==> src/rtl/apb_slave_regbank.sv <==
`default_nettype none
// ============================================================================
// Module      : apb_slave_regbank
// Description : APB4 completer holding NUM_REGS read/write registers with
//               programmable wait states, byte strobes, pprot write
//               protection and pslverr. Register contents and per-register
//               write pulses are exported to the hardware side.
// Revision    : 1.0 - initial release
// ============================================================================
module apb_slave_regbank #(
  parameter int                 ADDR_W      = 32,
  parameter int                 DATA_W      = 32,
  parameter int                 NUM_REGS    = 8,
  parameter int                 WAIT_CYCLES = 0,
  parameter int                 PROT_CHECK  = 1,
  parameter logic [DATA_W-1:0]  RESET_VAL   = '0
) (
  input  logic                       pclk,
  input  logic                       preset_n,
  input  logic [ADDR_W-1:0]          paddr,
  input  logic [2:0]                 pprot,
  input  logic                       psel,
  input  logic                       penable,
  input  logic                       pwrite,
  input  logic [DATA_W-1:0]          pwdata,
  input  logic [DATA_W/8-1:0]        pstrb,
  output logic                       pready,
  output logic [DATA_W-1:0]          prdata,
  output logic                       pslverr,
  output logic [NUM_REGS*DATA_W-1:0] reg_q,
  output logic [NUM_REGS-1:0]        wr_pulse
);

  localparam int NB    = DATA_W / 8;
  localparam int LSB   = $clog2(NB);
  localparam int IDX_W = ADDR_W - LSB;
  localparam int CNT_W = 4;

  localparam logic [CNT_W-1:0] c_wait_max = CNT_W'(WAIT_CYCLES);
  localparam logic [IDX_W:0]   c_num_regs = (IDX_W + 1)'(NUM_REGS);

  localparam logic [1:0] c_idle   = 2'd0;
  localparam logic [1:0] c_setup  = 2'd1;
  localparam logic [1:0] c_access = 2'd2;

  // r_state holds the bus phase seen in the previous cycle; w_phase is the
  // phase of the current cycle, derived from it and the live psel/penable.
  logic [1:0]        r_state;
  logic [1:0]        w_phase;
  logic [1:0]        w_state_nxt;
  logic [CNT_W-1:0]  r_cnt;
  logic              w_ready;
  logic              w_err;
  logic              w_misalign;
  logic              w_in_range;
  logic              w_prot_err;
  logic              w_we;
  logic [IDX_W-1:0]  w_idx;
  logic [DATA_W-1:0] w_rd_mux;
  logic [DATA_W-1:0] r_regs [NUM_REGS];
  logic [NUM_REGS-1:0] r_wr_pulse;
  logic              w_unused;

  // pprot[2:1] carry no meaning for this bank
  assign w_unused = &{1'b0, pprot};

  // Address decode
  assign w_idx      = paddr[ADDR_W-1:LSB];
  assign w_in_range = ({1'b0, w_idx} < c_num_regs);
  assign w_prot_err = (PROT_CHECK != 0) && pwrite && !pprot[0];

  generate
    if (LSB > 0) begin : g_align
      assign w_misalign = |paddr[LSB-1:0];
    end else begin : g_no_align
      assign w_misalign = 1'b0;
    end
  endgenerate

  assign w_err   = !w_in_range || w_misalign || w_prot_err;
  assign w_ready = (w_phase == c_access) && psel && penable && (r_cnt == c_wait_max);

  // State register
  always_ff @(posedge pclk or negedge preset_n) begin
    if (!preset_n) begin
      r_state <= c_idle;
    end else begin
      r_state <= w_state_nxt;
    end
  end

  // Current-cycle phase: access only follows a setup or a pending access
  always_comb begin
    w_phase = c_idle;
    if (!psel) begin
      w_phase = c_idle;
    end else if (!penable) begin
      w_phase = c_setup;
    end else if ((r_state == c_setup) || (r_state == c_access)) begin
      w_phase = c_access;
    end else begin
      w_phase = c_idle;
    end
  end

  // Next state: a completed access returns to idle, otherwise track the phase
  always_comb begin
    w_state_nxt = w_phase;
    if ((w_phase == c_access) && w_ready) begin
      w_state_nxt = c_idle;
    end
  end

  // Bus outputs and write enable for the completion cycle
  always_comb begin
    pready  = w_ready;
    pslverr = w_ready && w_err;
    w_we    = w_ready && pwrite && !w_err;
    prdata  = '0;
    if (w_ready && !pwrite && !w_err) begin
      prdata = w_rd_mux;
    end
  end

  // Read mux over the register array
  always_comb begin
    w_rd_mux = '0;
    for (int i = 0; i < NUM_REGS; i++) begin
      if (w_idx == IDX_W'(i)) begin
        w_rd_mux = r_regs[i];
      end
    end
  end

  // Wait counter: cleared in setup, counts stalled access cycles, saturates
  always_ff @(posedge pclk or negedge preset_n) begin
    if (!preset_n) begin
      r_cnt <= '0;
    end else if (w_phase == c_setup) begin
      r_cnt <= '0;
    end else if ((w_phase == c_access) && !w_ready && (r_cnt != c_wait_max)) begin
      r_cnt <= r_cnt + 1'b1;
    end
  end

  // Register bank with per-byte-lane write strobes
  always_ff @(posedge pclk or negedge preset_n) begin
    if (!preset_n) begin
      for (int i = 0; i < NUM_REGS; i++) begin
        r_regs[i] <= RESET_VAL;
      end
    end else if (w_we) begin
      for (int i = 0; i < NUM_REGS; i++) begin
        if (w_idx == IDX_W'(i)) begin
          for (int b = 0; b < NB; b++) begin
            if (pstrb[b]) begin
              r_regs[i][b*8 +: 8] <= pwdata[b*8 +: 8];
            end
          end
        end
      end
    end
  end

  // One-cycle write pulse, raised even for an all-zero strobe
  always_ff @(posedge pclk or negedge preset_n) begin
    if (!preset_n) begin
      r_wr_pulse <= '0;
    end else begin
      r_wr_pulse <= '0;
      if (w_we) begin
        for (int i = 0; i < NUM_REGS; i++) begin
          if (w_idx == IDX_W'(i)) begin
            r_wr_pulse[i] <= 1'b1;
          end
        end
      end
    end
  end

  assign wr_pulse = r_wr_pulse;

  generate
    for (genvar gi = 0; gi < NUM_REGS; gi++) begin : g_regq
      assign reg_q[gi*DATA_W +: DATA_W] = r_regs[gi];
    end
  endgenerate

endmodule
`default_nettype wire
==> config.mk <==
export PLATFORM = ihp-sg13g2
export DESIGN_NAME = apb_slave_regbank
export DESIGN_NICKNAME = d
export VERILOG_FILES = /design/src/rtl/apb_slave_regbank.sv
export SDC_FILE = /design/constraint.sdc
export NUM_CORES = 1
export LEC_CHECK = 0
export BUFFER_PORTS_ARGS = -buffer_cell sg13g2_buf_2
export CAP_MARGIN = 20
export CORE_MARGIN = 25
export CORE_UTILIZATION = 45
export CTS_CLUSTER_DIAMETER = 120
export DETAILED_ROUTE_END_ITERATION = 10
export PLACE_DENSITY = 0.83
export SKIP_CTS_REPAIR_TIMING = 1
export SKIP_LAST_GASP = 1
export SYNTH_ARGS = -nofsm -noshare
export SYNTH_HDL_FRONTEND = slang
export SYNTH_SLANG_ARGS = --single-unit
==> constraint.sdc <==
create_clock -name pclk -period 2.1 [get_ports pclk]
set_input_delay 0.105 -clock pclk [delete_from_list [all_inputs] [get_ports pclk]]
set_output_delay 0.105 -clock pclk [all_outputs]
set_load 0.01 [all_outputs]
# Word level (Yosys, flattened, before mapping)
# Cells that the tools add are included.
[totals]
in_bits = 76
ff_bits = 270
elab_cells = 129
output_inout_bits = 298
[classes]
add_sub_neg = 1
order_cmp = 1
n_reduce_logical = 57
muxes = 24
n_eq_ne = 11
[ops]
columns = ["operator", "count"]
rows = [
  ["$mux 32", 9],
  ["$eq 30x3->1 const B", 4],
  ["$reduce_and 3->1", 32],
  ["$eq 30x2->1 const B", 2],
  ["$eq 30x1->1 const B", 1],
  ["$logic_not 30->1", 1],
  ["$lt 30x4->1 const B", 1],
  ["$logic_and 1x1->1", 12],
  ["$mux 1", 8],
  ["$mux 2", 4],
  ["$mux 4", 2],
  ["$mux 8", 1],
  ["$logic_not 1->1", 5],
  ["$add 4x1->4 const B", 1],
  ["$eq 2x1->1 const B", 2],
  ["$eq 2x2->1 const B", 2],
  ["$logic_not 4->1", 1],
  ["$reduce_bool 4->1", 1],
  ["$logic_or 1x1->1", 3],
  ["$reduce_bool 2->1", 1],
  ["$reduce_or 2->1", 1],
]

# Longest topological paths before layout
# Gate-level depths: netlist of run 1.
[logic_depth]
ltp_word = 14
mapped_depth = 8
depth_no_buf = 5

# Worst setup path after synthesis of run 1
# OpenSTA, ideal clock, no wires.
[synth_path]
kind = "reg2reg"
start = "register r_cnt[0]"
end = "register r_regs (netlist bit reg_q[224])"
t_required_ns = 1.978
synth_period_minus_slack_ns = 1.330
t_arrival_ns = 1.207
path_stages_with_launch = 9
setup_slack_ns = 0.770
path_buffers = 3
cell_sequence = "dfrbpq_1 buf_4 nor4_2 and2_1 nand4_1 buf_1 nor3_1 buf_2 mux2_1"
[synth_between]
elab_chain_cells = 5
[synth_rtl]
columns = ["item", "line", "source"]
rows = [
  ["start: declaration", "51", "logic [CNT_W-1:0] r_cnt;"],
  ["start signal: assignment", "142", "r_cnt <= r_cnt + 1'b1;"],
  ["$logic_not 4->1", "81", "assign w_ready = (w_phase == c_access) && psel && penable && (r_cnt == c_wait_max);"],
  ["$logic_and 1x1->1", "81", ""],
  ["$logic_and 1x1->1 (2 in a row)", "118", "w_we = w_ready && pwrite && !w_err;"],
  ["$reduce_and 3->1 (no source line)", "--", ""],
  ["end signal: indexed assignment", "157", "r_regs[i][b*8 +: 8] <= pwdata[b*8 +: 8];"],
  ["end: declaration", "60", "logic [DATA_W-1:0] r_regs [NUM_REGS];"],
]
# No other way between the ends.
# A chain may end at the register's enable or synchronous reset.

# Worst setup path after layout of run 1
[layout_path]
start = "register r_cnt[1]"
end = "output prdata[17]"
[layout_between]
elab_chain_cells = 5
[layout_rtl]
columns = ["item", "line", "source"]
rows = [
  ["$logic_not 4->1", "81", ""],
  ["$logic_and 1x1->1", "81", ""],
  ["$logic_and 1x1->1 (2 in a row)", "120", "if (w_ready && !pwrite && !w_err) begin"],
  ["$mux 32", "120", ""],
  ["end: declaration", "28", "output logic [DATA_W-1:0] prdata,"],
]
# No other way between the ends.

==> results of run 1 <==
==> tightest hold or removal path, delay by kind of cell <==
family / cells / cell delay, ps
buffers and inverters: 1 / 70
AND/OR/NAND/NOR: 2 / 130
==> flip-flops by register name, indices dropped and copies added (netlist names) <==
signal    flops
r_state       2
wr_pulse      8
reg_q       256
r_cnt         4
==> cell usage in the layout (no fill, tap or decap) <==
cell type	n
buf_4	2
mux2_1	340
nand2_2	1
nor4_2	9
and3_1	2
or4_1	6
buf_1	132
buf_8	10
nand3_1	15
xnor2_1	1
inv_2	1
and2_1	9
nand2b_1	6
a221oi_1	2
nand2_1	31
buf_2	381
xor2_1	3
nand3b_1	1
nand4_1	12
dlygate4sd3_1	1
buf_16	40
nor3_1	11
nor2b_1	7
and4_1	2
a22oi_1	53
o21ai_1	3
nor2_1	25
a21oi_1	40
mux4_1	14
dfrbpq_1	270
inv_1	8
nor4_1	4
==> kinds of logic (layout without fill, tap and decap cells) <==
| family | after synthesis | after routing |
|---|---|---|
| buffers and inverters | 120 | 575 |
| AO/OA/AOI/OAI | 98 | 98 |
| flip-flops | 270 | 270 |
| XOR/XNOR | 4 | 4 |
| multiplexers | 354 | 354 |
| AND/OR/NAND/NOR | 141 | 141 |
==> cell type report <==
class / instances / area (um^2) / share of cell area
Clock buffer: 49 / 2027 / 0.07008
Clock inverter: 1 / 7.258 / 0.0002509
Inverter: 8 / 43.55 / 0.001506
Multi-Input combinational cell: 597 / 9134 / 0.3158
Sequential cell: 270 / 13230 / 0.4573
Timing Repair Buffer: 517 / 4483 / 0.1550
==> worst max path at each step <==
stage / endpoint / startpoint / depth (start not counted) / slack, ps
2_1_floorplan: reg_q[224]$_DFFE_PN0P_ / r_cnt[0]$_DFFE_PN0P_ / 8 / 770
3_3_place_gp: reg_q[115]$_DFFE_PN0P_ / paddr[20] / 8 / 170
3_5_place_dp: reg_q[118]$_DFFE_PN0P_ / paddr[25] / 8 / 100
4_1_cts: prdata[17] / r_cnt[0]$_DFFE_PN0P_ / 8 / 70
5_1_grt: prdata[17] / r_cnt[1]$_DFFE_PN0P_ / 8 / -4
6_report: prdata[17] / r_cnt[1]$_DFFE_PN0P_ / 8 / 140
==> through the flow <==
step	hold WS [ps]	power [mW]	std cells	setup WS, ps
2_1_floorplan	191.7	7.179	987	770.4
3_3_place_gp	297.3	7.333	1388	171.7
3_5_place_dp	305.9	7.342	1388	104.6
4_1_cts	-33.32	11.90	1438	72.11
5_1_grt	14.25	12.11	1442	-3.935
6_report	35.12	11.90	1442	136.4
==> report_power, final <==
part | switching, mW | total [mW] | internal (mW)
Sequential | 0.000206 | 6.96 | 6.96
Combinational | 0.201 | 0.329 | 0.127
Clock | 1.54 | 4.61 | 3.07
Total | 1.74 | 11.9 | 10.2
==> per-layer routing <==
layer / vias to the layer above / part of all wire
Metal2: 4723 / 0.50
Metal3: 286 / 0.46
Metal5: - / 0.00027
Metal4: 2 / 0.041
Metal1: 4707 / -
==> metrics.cfg, run 1 <==
[synthesis]
synth_compound_area_frac=0.04247
synth.most_common_cell=mux2_1
synth_fp_nets=1063
synth-seq-cells=270
synthesis.instances=987
synth_comb_area_leader=multiplexers
yosys-top-cells-area=dfrbpq_1 (57%), mux2_1 (26%), a22oi_1 (2.5%)
synth_area_leader_cell=dfrbpq_1
synth_ff_type=dfrbpq_1
yosysWarnings=1
yosysUniqueCellTypes=28
xor_xnor_share_of_the_synthesized_area=0.002481
share_of_the_synthesized_area_in_the_top_cell_type=0.5651
synth_commonest_cells=mux2_1 (340), dfrbpq_1 (270), buf_1 (70)
synth-simple-area-share=0.05884
avgSynthCellArea_um2=23.72
ys_seq_area_frac=0.5651
netlist_area_um2=23410
yosys-mux-area-fraction=0.2864

[setup_path]
worstPathRequired_ps=2000
path_cells=nor4_2 > nand3_1 > nor2_1 > nand3_1 > buf_1 > buf_4 > a21oi_1 > buf_2
path_delay_family=simple AND/OR/NAND/NOR gates
cpMaxStageDelayCell=nor4_2
timing.critical_path.arrival_ps=1860
critical_path.startpoint_type=flop
criticalPathCategory=reg -> out
combined_buffer_and_inverter_count_along_the_critical_path=3
cp_slowest_stage_delay_ps=250
critPathCaptureType=primary output
worstReg2RegEnd=reg_q[119]$_DFFE_PN0P_
worstPathMaxFanout=8
timing.critical_path.mode_cell=nand3_1
worst-r2r-cell-count=6
worst-r2r-setup-slack_ps=200
crit-reg2reg-launch=r_cnt[1]$_DFFE_PN0P_

[layout]
layout.nets=1513
synthToLayoutAreaGrowth_pct=23.56
layout.core_utilization=0.5700
diodes_inserted=0
post_route_cells_drive_above_1_share=0.3079
fillCellCount=2538
postLayoutCellArea_um2=28920

[sta]
max_slew_margin=0.8385
fmaxAchievable_mhz=509.3
report.final.slew_viol_count=0
final_critical_path_required_period_ps=1964
totalNegativeSetupSlack_ps=0
drv_fanout=0
timing.final.crit_share=0.9351
hold_viol=0
setup_viol_count_final=0
tightestPinTransition_ps=404.9
finClkSkew_ps=10.22

[grt]
number_of_global_route_vias_before_repair=10071
grt_overflow=0
antenna_violations_before_repair=0
globalRoute.busiestLayer=Metal2
globalRoutemetal4Util=0.005500
grt_first_pass_wirelength_um=90810
largest_net_degree_at_the_start_of_global_routing=9
grt_use_metal2=0.2571
groute.layer.metal3.usage=0.1758
combined_global_route_utilization_of_all_metal_layers=0.1075

[floorplanning]
floorplan.die_area_um2=77320
chipHeight_um=278.1
design.core.area_um2=50740
die_width_um=278.1
tapCellCount=0
core_rows=59
initial_core_util=0.4613
design.portCount=374

[clock_network]
cts-buffers-inserted=43
ctsLongestPathBuffers=3
clkSlewWorstSetupHoldPaths_ps=20
numClockSinks=270
cts_tree=built
insertion_delay_ps=320
root_buffer=buf_8
cts-htree-levels=3

[run_status]
outcome=finished clean

[routing]
ant_nets=0
detailedRoute.firstIterationViolations=716
avgViaCountPerCell=6.739
detail_route.first_pass.iterations=4
wl_per_cell_um=45.46
metal3RoutedLength_um=30070
route.layer.metal2.wl_um=32810
drc=0
metal4RoutedLength_um=2661
wl_um=65560
total_number_of_vias=9718

[min_path]
min-delay-path-class=in -> reg
min_delay_path_depth=3
hold-path-endpoint=wr_pulse[3]$_DFF_PN0_
min-delay-start=pprot[0]

[power_and_ir_drop]
power_leakage_nw=1586
power_per_cell_area_nw_per_um2=411.6
worst_ir_drop_vdd_mv=9.425

[place]
port_buffer_count=371
dp_hpwl_um=51240
post_dp_cell_area_um2=26850
globalplace.congestion=0.6085

[run]
max_cap_viol_count=0

Power figures use the tool's default switching activity.
==> run 2, diff against run 1 <==
--- a/config.mk
+++ b/config.mk
@@ -12,6 +12,7 @@
 export CTS_CLUSTER_DIAMETER = 120
 export DETAILED_ROUTE_END_ITERATION = 10
 export PLACE_DENSITY = 0.83
+export REMOVE_ABC_BUFFERS = 1
 export SKIP_CTS_REPAIR_TIMING = 1
 export SKIP_LAST_GASP = 1
 export SYNTH_ARGS = -nofsm -noshare
==> metrics.cfg, run 2 (synthesized netlist as in run 1, its figures left out) <==
[sta]
finClkSkew_ps=8.500  ; -1.716 ps
hold_slack_ps=27.49  ; -7.630 ps
tightestPinTransition_ps=429.3  ; +24.45 ps
drv_fanout=0  ; unchanged
hold_viol=0  ; unchanged
fmaxAchievable_mhz=510.7  ; +0.28%
max_slew_margin=0.8288  ; -0.009752
setup_viol_count_final=0  ; unchanged
report.final.slew_viol_count=0  ; unchanged
timing.final.crit_share=0.9325  ; -0.002608
final_critical_path_required_period_ps=1958  ; -5.477 ps
rsz0062_at_grt=true

[routing]
avgViaCountPerCell=6.737  ; about the same
detail_route.first_pass.iterations=4  ; unchanged
top_layer_used=Metal5
detailedRoute.firstIterationViolations=604  ; -16%
total_number_of_vias=9721  ; +0.031%
drc=0  ; unchanged
metal3RoutedLength_um=30580  ; +1.7%
metal4RoutedLength_um=3225  ; +21%
route.layer.metal2.wl_um=32010  ; -2.4%
wl_um=65830  ; +0.42%
wl_per_cell_um=45.62  ; +0.35%
ant_nets=0  ; unchanged

[layout]
instances_no_fill=1443  ; +0.069%
diodes_inserted=0  ; unchanged
layout.core_utilization=0.5700  ; unchanged
post_route_cells_drive_above_1_share=0.3146  ; +0.006717
layout.cells.most_common=buf_2
largest_reg_flops=256  ; unchanged
postLayoutCellArea_um2=28920  ; unchanged
final_cell_mix=buf_2 (394), mux2_1 (340), dfrbpq_1 (270), buf_1 (123), a22oi_1 (53)
synthToLayoutAreaGrowth_pct=23.56  ; unchanged
layout.nets=1514  ; +0.066%

[clock_network]
insertion_delay_ps=310  ; about the same
numClockSinks=270  ; unchanged
cts-buffers-inserted=43  ; unchanged
clkSlewWorstSetupHoldPaths_ps=30  ; about the same
root_buffer=buf_8
ctsLongestPathBuffers=3  ; unchanged
cts-htree-levels=3  ; unchanged
cts_tree=built

[power_and_ir_drop]
combinationalPowerShare=0.027  ; about the same
power_per_cell_area_nw_per_um2=411.6  ; about the same
power.internal_mw=10.16  ; about the same
netSwitchingFraction=0.1463  ; about the same
power.share.clock=0.388  ; about the same
worst_ir_drop_vdd_mv=8.249  ; -12%
power_leakage_nw=1598  ; +0.74%
total_switching_power_mw=1.742  ; about the same
finalPower_mw=11.90  ; about the same
power.share.sequential=0.585  ; about the same

[min_path]
min-delay-path-class=in -> reg

[grt]
combined_global_route_utilization_of_all_metal_layers=0.1080  ; +0.0005178
grt_overflow=0  ; unchanged
number_of_global_route_vias_before_repair=10102  ; +0.31%
grt_first_pass_wirelength_um=91140  ; +0.36%
antenna_violations_before_repair=0  ; unchanged
largest_net_degree_at_the_start_of_global_routing=9  ; unchanged

[place]
globalplace.congestion=0.6070  ; -0.25%
dp_hpwl_um=51610  ; +0.72%
placedCellCount=1390  ; +0.14%
port_buffer_count=371  ; unchanged
post_dp_cell_area_um2=26850  ; about the same

[setup_path]
critPathCaptureType=primary output
timing.critical_path.arrival_ps=1850  ; about the same
critical_path.startpoint_type=flop
cp_slowest_stage_delay_ps=270  ; +20 ps
cpMaxStageDelayCell=nor3_1
criticalPathCategory=reg -> out
worstPathMaxFanout=4  ; -4
path_cells=nor4_2 > nand3_1 > nor2_1 > nand4_1 > buf_1 > nor3_1 > buf_2
worstPathRequired_ps=2000  ; about the same

[floorplanning]
core_rows=59  ; unchanged
tapCellCount=0  ; unchanged
floorplan.die_area_um2=77320  ; unchanged
design.core.area_um2=50740  ; unchanged
die_width_um=278.1  ; unchanged
design.portCount=374  ; unchanged
initial_core_util=0.4613  ; unchanged
chipHeight_um=278.1  ; unchanged

[run_status]
outcome=finished clean

[run]
max_cap_viol_count=0  ; unchanged

-- run 2: power by group through the flow --
stage          registers [mW]  clock network (mW)  logic, mW
2_1_floorplan            7.03                   0     0.0817
3_3_place_gp             7.02                   0      0.310
3_5_place_dp             7.02                   0      0.321
4_1_cts                  6.96                4.63      0.322
5_1_grt                  6.96                4.82      0.350
6_report                 6.96                4.62      0.326
-- run 2: path summary, 6_finish.rpt --
kind	from	end	cells after the start	slack [ps]
max	r_cnt[1]$_DFFE_PN0P_	prdata[21]	7	140
min	psel	r_state[0]$_DFF_PN0_	2	30
max reg2reg	r_cnt[1]$_DFFE_PN0P_	reg_q[113]$_DFFE_PN0P_	7	190
min reg2reg	r_cnt[3]$_DFFE_PN0P_	r_cnt[3]$_DFFE_PN0P_	1	320
max in group asynchronous	preset_n	reg_q[58]$_DFFE_PN0P_	4	1300
min in group asynchronous	preset_n	reg_q[176]$_DFFE_PN0P_	2	190
-- run 2: routing by layer --
metal,up-vias,GRT usage
Metal3,343,0.1799
Metal4,8,0.007611
Metal5,-,0
Metal1,4714,-
Metal2,4656,0.2521
-- run 2: cell type report --
cell class | instances | area, um^2
repair buffers | 518 | 4483
flip-flops and latches | 270 | 13230
clock buffers | 49 | 2027
clock inverters | 1 | 7.258
fillers | 2482 | 21820
inverters | 8 | 43.55
multi-input cells | 597 | 9134
-- run 2: worst max-delay path: cells and delay by family, from the launching register on --
kind,cells,cell delay (ps)
flops,1,210
simple gates,5,1000
buf+inv,2,350
-- run 2: per-stage QoR --
| stage | setup slack, ps | setup TNS (ps) |
|---|---|---|
| final | 141.8 | 0 |
| after global routing | -6.498 | -6.498 |
| after CTS | 84.45 | 0 |
| after detailed placement | 72.64 | 0 |
| after global placement | 160.0 | 0 |
| after floorplan | -547.0 | -17700 |
==> run 3, diff against run 2 <==
--- a/config.mk
+++ b/config.mk
@@ -5,13 +5,14 @@
 export SDC_FILE = /design/constraint.sdc
 export NUM_CORES = 1
 export LEC_CHECK = 0
+export ABC_AREA = 1
 export BUFFER_PORTS_ARGS = -buffer_cell sg13g2_buf_2
 export CAP_MARGIN = 20
 export CORE_MARGIN = 25
 export CORE_UTILIZATION = 45
 export CTS_CLUSTER_DIAMETER = 120
 export DETAILED_ROUTE_END_ITERATION = 10
-export PLACE_DENSITY = 0.83
+export PLACE_DENSITY = 0.81
 export REMOVE_ABC_BUFFERS = 1
 export SKIP_CTS_REPAIR_TIMING = 1
 export SKIP_LAST_GASP = 1
==> metrics.cfg, run 3 <==
[sta]
setup_viol_count_final=0  ; unchanged
finalWorstSetupSlack_ps=141.9  ; +0.01000 ps
timing.final.crit_share=0.9325  ; about the same
fmaxAchievable_mhz=510.7  ; about the same
rsz0062_at_grt=false
final_critical_path_required_period_ps=1958  ; -0.01000 ps
max_slew_margin=0.8573  ; +0.02849
drv_fanout=0  ; unchanged
tightestPinTransition_ps=357.9  ; -71.43 ps
report.final.slew_viol_count=0  ; unchanged
hold_slack_ps=32.52  ; +5.039 ps
hold_viol=0  ; unchanged
finClkSkew_ps=5.413  ; -3.087 ps

[layout]
layout.cells.most_common=nand2_1
synthToLayoutAreaGrowth_pct=23.30
final_cell_mix=nand2_1 (758), buf_2 (432), nand3_1 (329), dfrbpq_1 (270), buf_1 (170)
postLayoutCellArea_um2=32330  ; +12%
diodes_inserted=0  ; unchanged
fillCellCount=3183  ; +28%
post_route_cells_drive_above_1_share=0.2193  ; -0.09535
largest_reg_flops=256  ; unchanged
layout.nets=2479  ; +64%

[floorplanning]
design.portCount=374  ; unchanged
design.core.area_um2=57380  ; +13%
core_rows=63  ; +6.8%
floorplan.die_area_um2=84910  ; +9.8%
chipHeight_um=291.4  ; +4.8%
initial_core_util=0.4570  ; -0.004313
die_width_um=291.4  ; +4.8%
tapCellCount=0  ; unchanged

[power_and_ir_drop]
power_leakage_nw=1760  ; +10%
power_per_cell_area_nw_per_um2=368.5  ; -10%
worst_ir_drop_vdd_mv=9.663  ; +17%
finalPower_mw=11.91  ; about the same

[setup_path]
critical_path.startpoint_type=input pin
timing.critical_path.arrival_ps=1850  ; about the same
critPathCaptureType=primary output
worstPathMaxFanout=8  ; +4
worstPathRequired_ps=2000  ; about the same
criticalPathCategory=in -> out

[synthesis]
synth-simple-area-share=0.4110  ; +0.3521
synthesis.instances=1892  ; +92%
yosys-mux-area-fraction=0  ; -0.2864
ys_seq_area_frac=0.5044  ; -0.06073
synth_compound_area_frac=0.008303  ; -0.03417
synth_ff_type=dfrbpq_1
synth.most_common_cell=nand2_1
synth_area_leader_cell=dfrbpq_1
avgSynthCellArea_um2=13.86  ; -42%
synth-seq-cells=270  ; unchanged
yosysWarnings=1  ; unchanged
synth_commonest_cells=nand2_1 (758), nand3_1 (329), dfrbpq_1 (270)
xor_xnor_share_of_the_synthesized_area=0  ; -0.002481
synth_comb_area_leader=simple AND/OR/NAND/NOR gates
share_of_the_synthesized_area_in_the_top_cell_type=0.5044  ; -0.06073
yosysUniqueCellTypes=20  ; -29%
netlist_area_um2=26220  ; +12%
yosys-top-cells-area=dfrbpq_1 (50%), nand2_1 (21%), nand3_1 (11%)

[grt]
combined_global_route_utilization_of_all_metal_layers=0.1277  ; +0.01968
antenna_violations_before_repair=0  ; unchanged
largest_net_degree_at_the_start_of_global_routing=9  ; unchanged
grt_overflow=0  ; unchanged
grt_first_pass_wirelength_um=120100  ; +32%
number_of_global_route_vias_before_repair=14252  ; +41%

[routing]
detail_route.first_pass.iterations=5  ; +1
wl_per_cell_um=35.58  ; -22%
total_number_of_vias=15162  ; +56%
detailedRoute.firstIterationViolations=1027  ; +70%
avgViaCountPerCell=6.297  ; -6.5%
drc=0  ; unchanged
ant_nets=0  ; unchanged
wl_um=85680  ; +30%

[place]
globalplace.congestion=0.5982  ; -1.4%
port_buffer_count=371  ; unchanged
dp_hpwl_um=67650  ; +31%
post_dp_cell_area_um2=30190  ; +12%
pre_cts_ws_ps=35.93  ; -36.71 ps

[clock_network]
cts_tree=built
numClockSinks=270  ; unchanged
cts-htree-levels=3  ; unchanged
clkSlewWorstSetupHoldPaths_ps=30  ; about the same
cts-buffers-inserted=43  ; unchanged
root_buffer=buf_8
ctsLongestPathBuffers=3  ; unchanged
insertion_delay_ps=310  ; about the same

[min_path]
min-delay-path-class=in -> reg

[run]
max_cap_viol_count=0  ; unchanged

[run_status]
outcome=finished clean

==> run 3: changes by cell type after synthesis, moves of 43 or more <==
cell,change
mux2_1,-340
a22oi_1,-53
nor2b_1,+43
nor3_1,+50
inv_1,+65
nand2_1,+727
nand3_1,+314
nor2_1,+109
==> run 3: cells by family (layout without fill, tap and decap cells) <==
logic type,Yosys count,count (layout)
compound gates,24,24
buf+inv,237,753
flops,270,270
simple gates,1361,1361
==> run 3: power by group <==
part / switching, mW / internal, mW / total (mW)
clock network: 1.61 / 3.07 / 4.69
logic: 0.194 / 0.0721 / 0.266
registers: 0.000240 / 6.96 / 6.96
==> run 3: stage by stage <==
| step | setup TNS, ps | utilization | cells |
|---|---|---|---|
| global route | 0 | 0.5635 | 2408 |
| global placement | 0 | 0.5261 | 2350 |
| floorplan | -192170 | - | 1729 |
| CTS | 0 | 0.5616 | 2400 |
| detailed placement | 0 | 0.5261 | 2350 |
| finish | 0 | 0.5635 | 2408 |
==> run 3: area by class of cell <==
class,instances,area [um^2],area share
multi-input cells,1385,11000,0.3402
clock buffers,49,2027,0.06268
inverters,74,404.6,0.01251
clock inverters,1,7.258,0.0002245
flip-flops and latches,270,13230,0.4091
repair buffers,629,5668,0.1753
==> run 3: final timing paths <==
path / start / endpoint / slack (ps) / cells after the start
setup reg to reg: r_cnt[0]$_DFFE_PN0P_ / reg_q[86]$_DFFE_PN0P_ / 370 / 12
hold reg to reg: reg_q[25]$_DFFE_PN0P_ / reg_q[25]$_DFFE_PN0P_ / 300 / 2
max in group asynchronous: preset_n / reg_q[219]$_DFFE_PN0P_ / 1230 / 4
min in group asynchronous: preset_n / reg_q[188]$_DFFE_PN0P_ / 250 / 2
setup / recovery: paddr[6] / prdata[25] / 140 / 13
hold / removal: pwdata[23] / reg_q[215]$_DFFE_PN0P_ / 30 / 3
==> run 3: worst max-delay path, cell delays in order <==
cell and delay, ps:
buf_2 60, or2_1 110, nor2_2 140, buf_1 170, nand4_1 260, nor2_1 180
buf_2 210, buf_1 200, nand2_1 80, nand2_1 50, nor2_1 40, a21oi_1 120
buf_2 130
==> run 3: routing by layer <==
metal	wire, um	vias up	GRT usage
Metal4	7038	14	0.01093
Metal2	39380	7074	0.3014
Metal5	107	-	0
Metal3	39150	847	0.2086
Metal1	-	7227	-
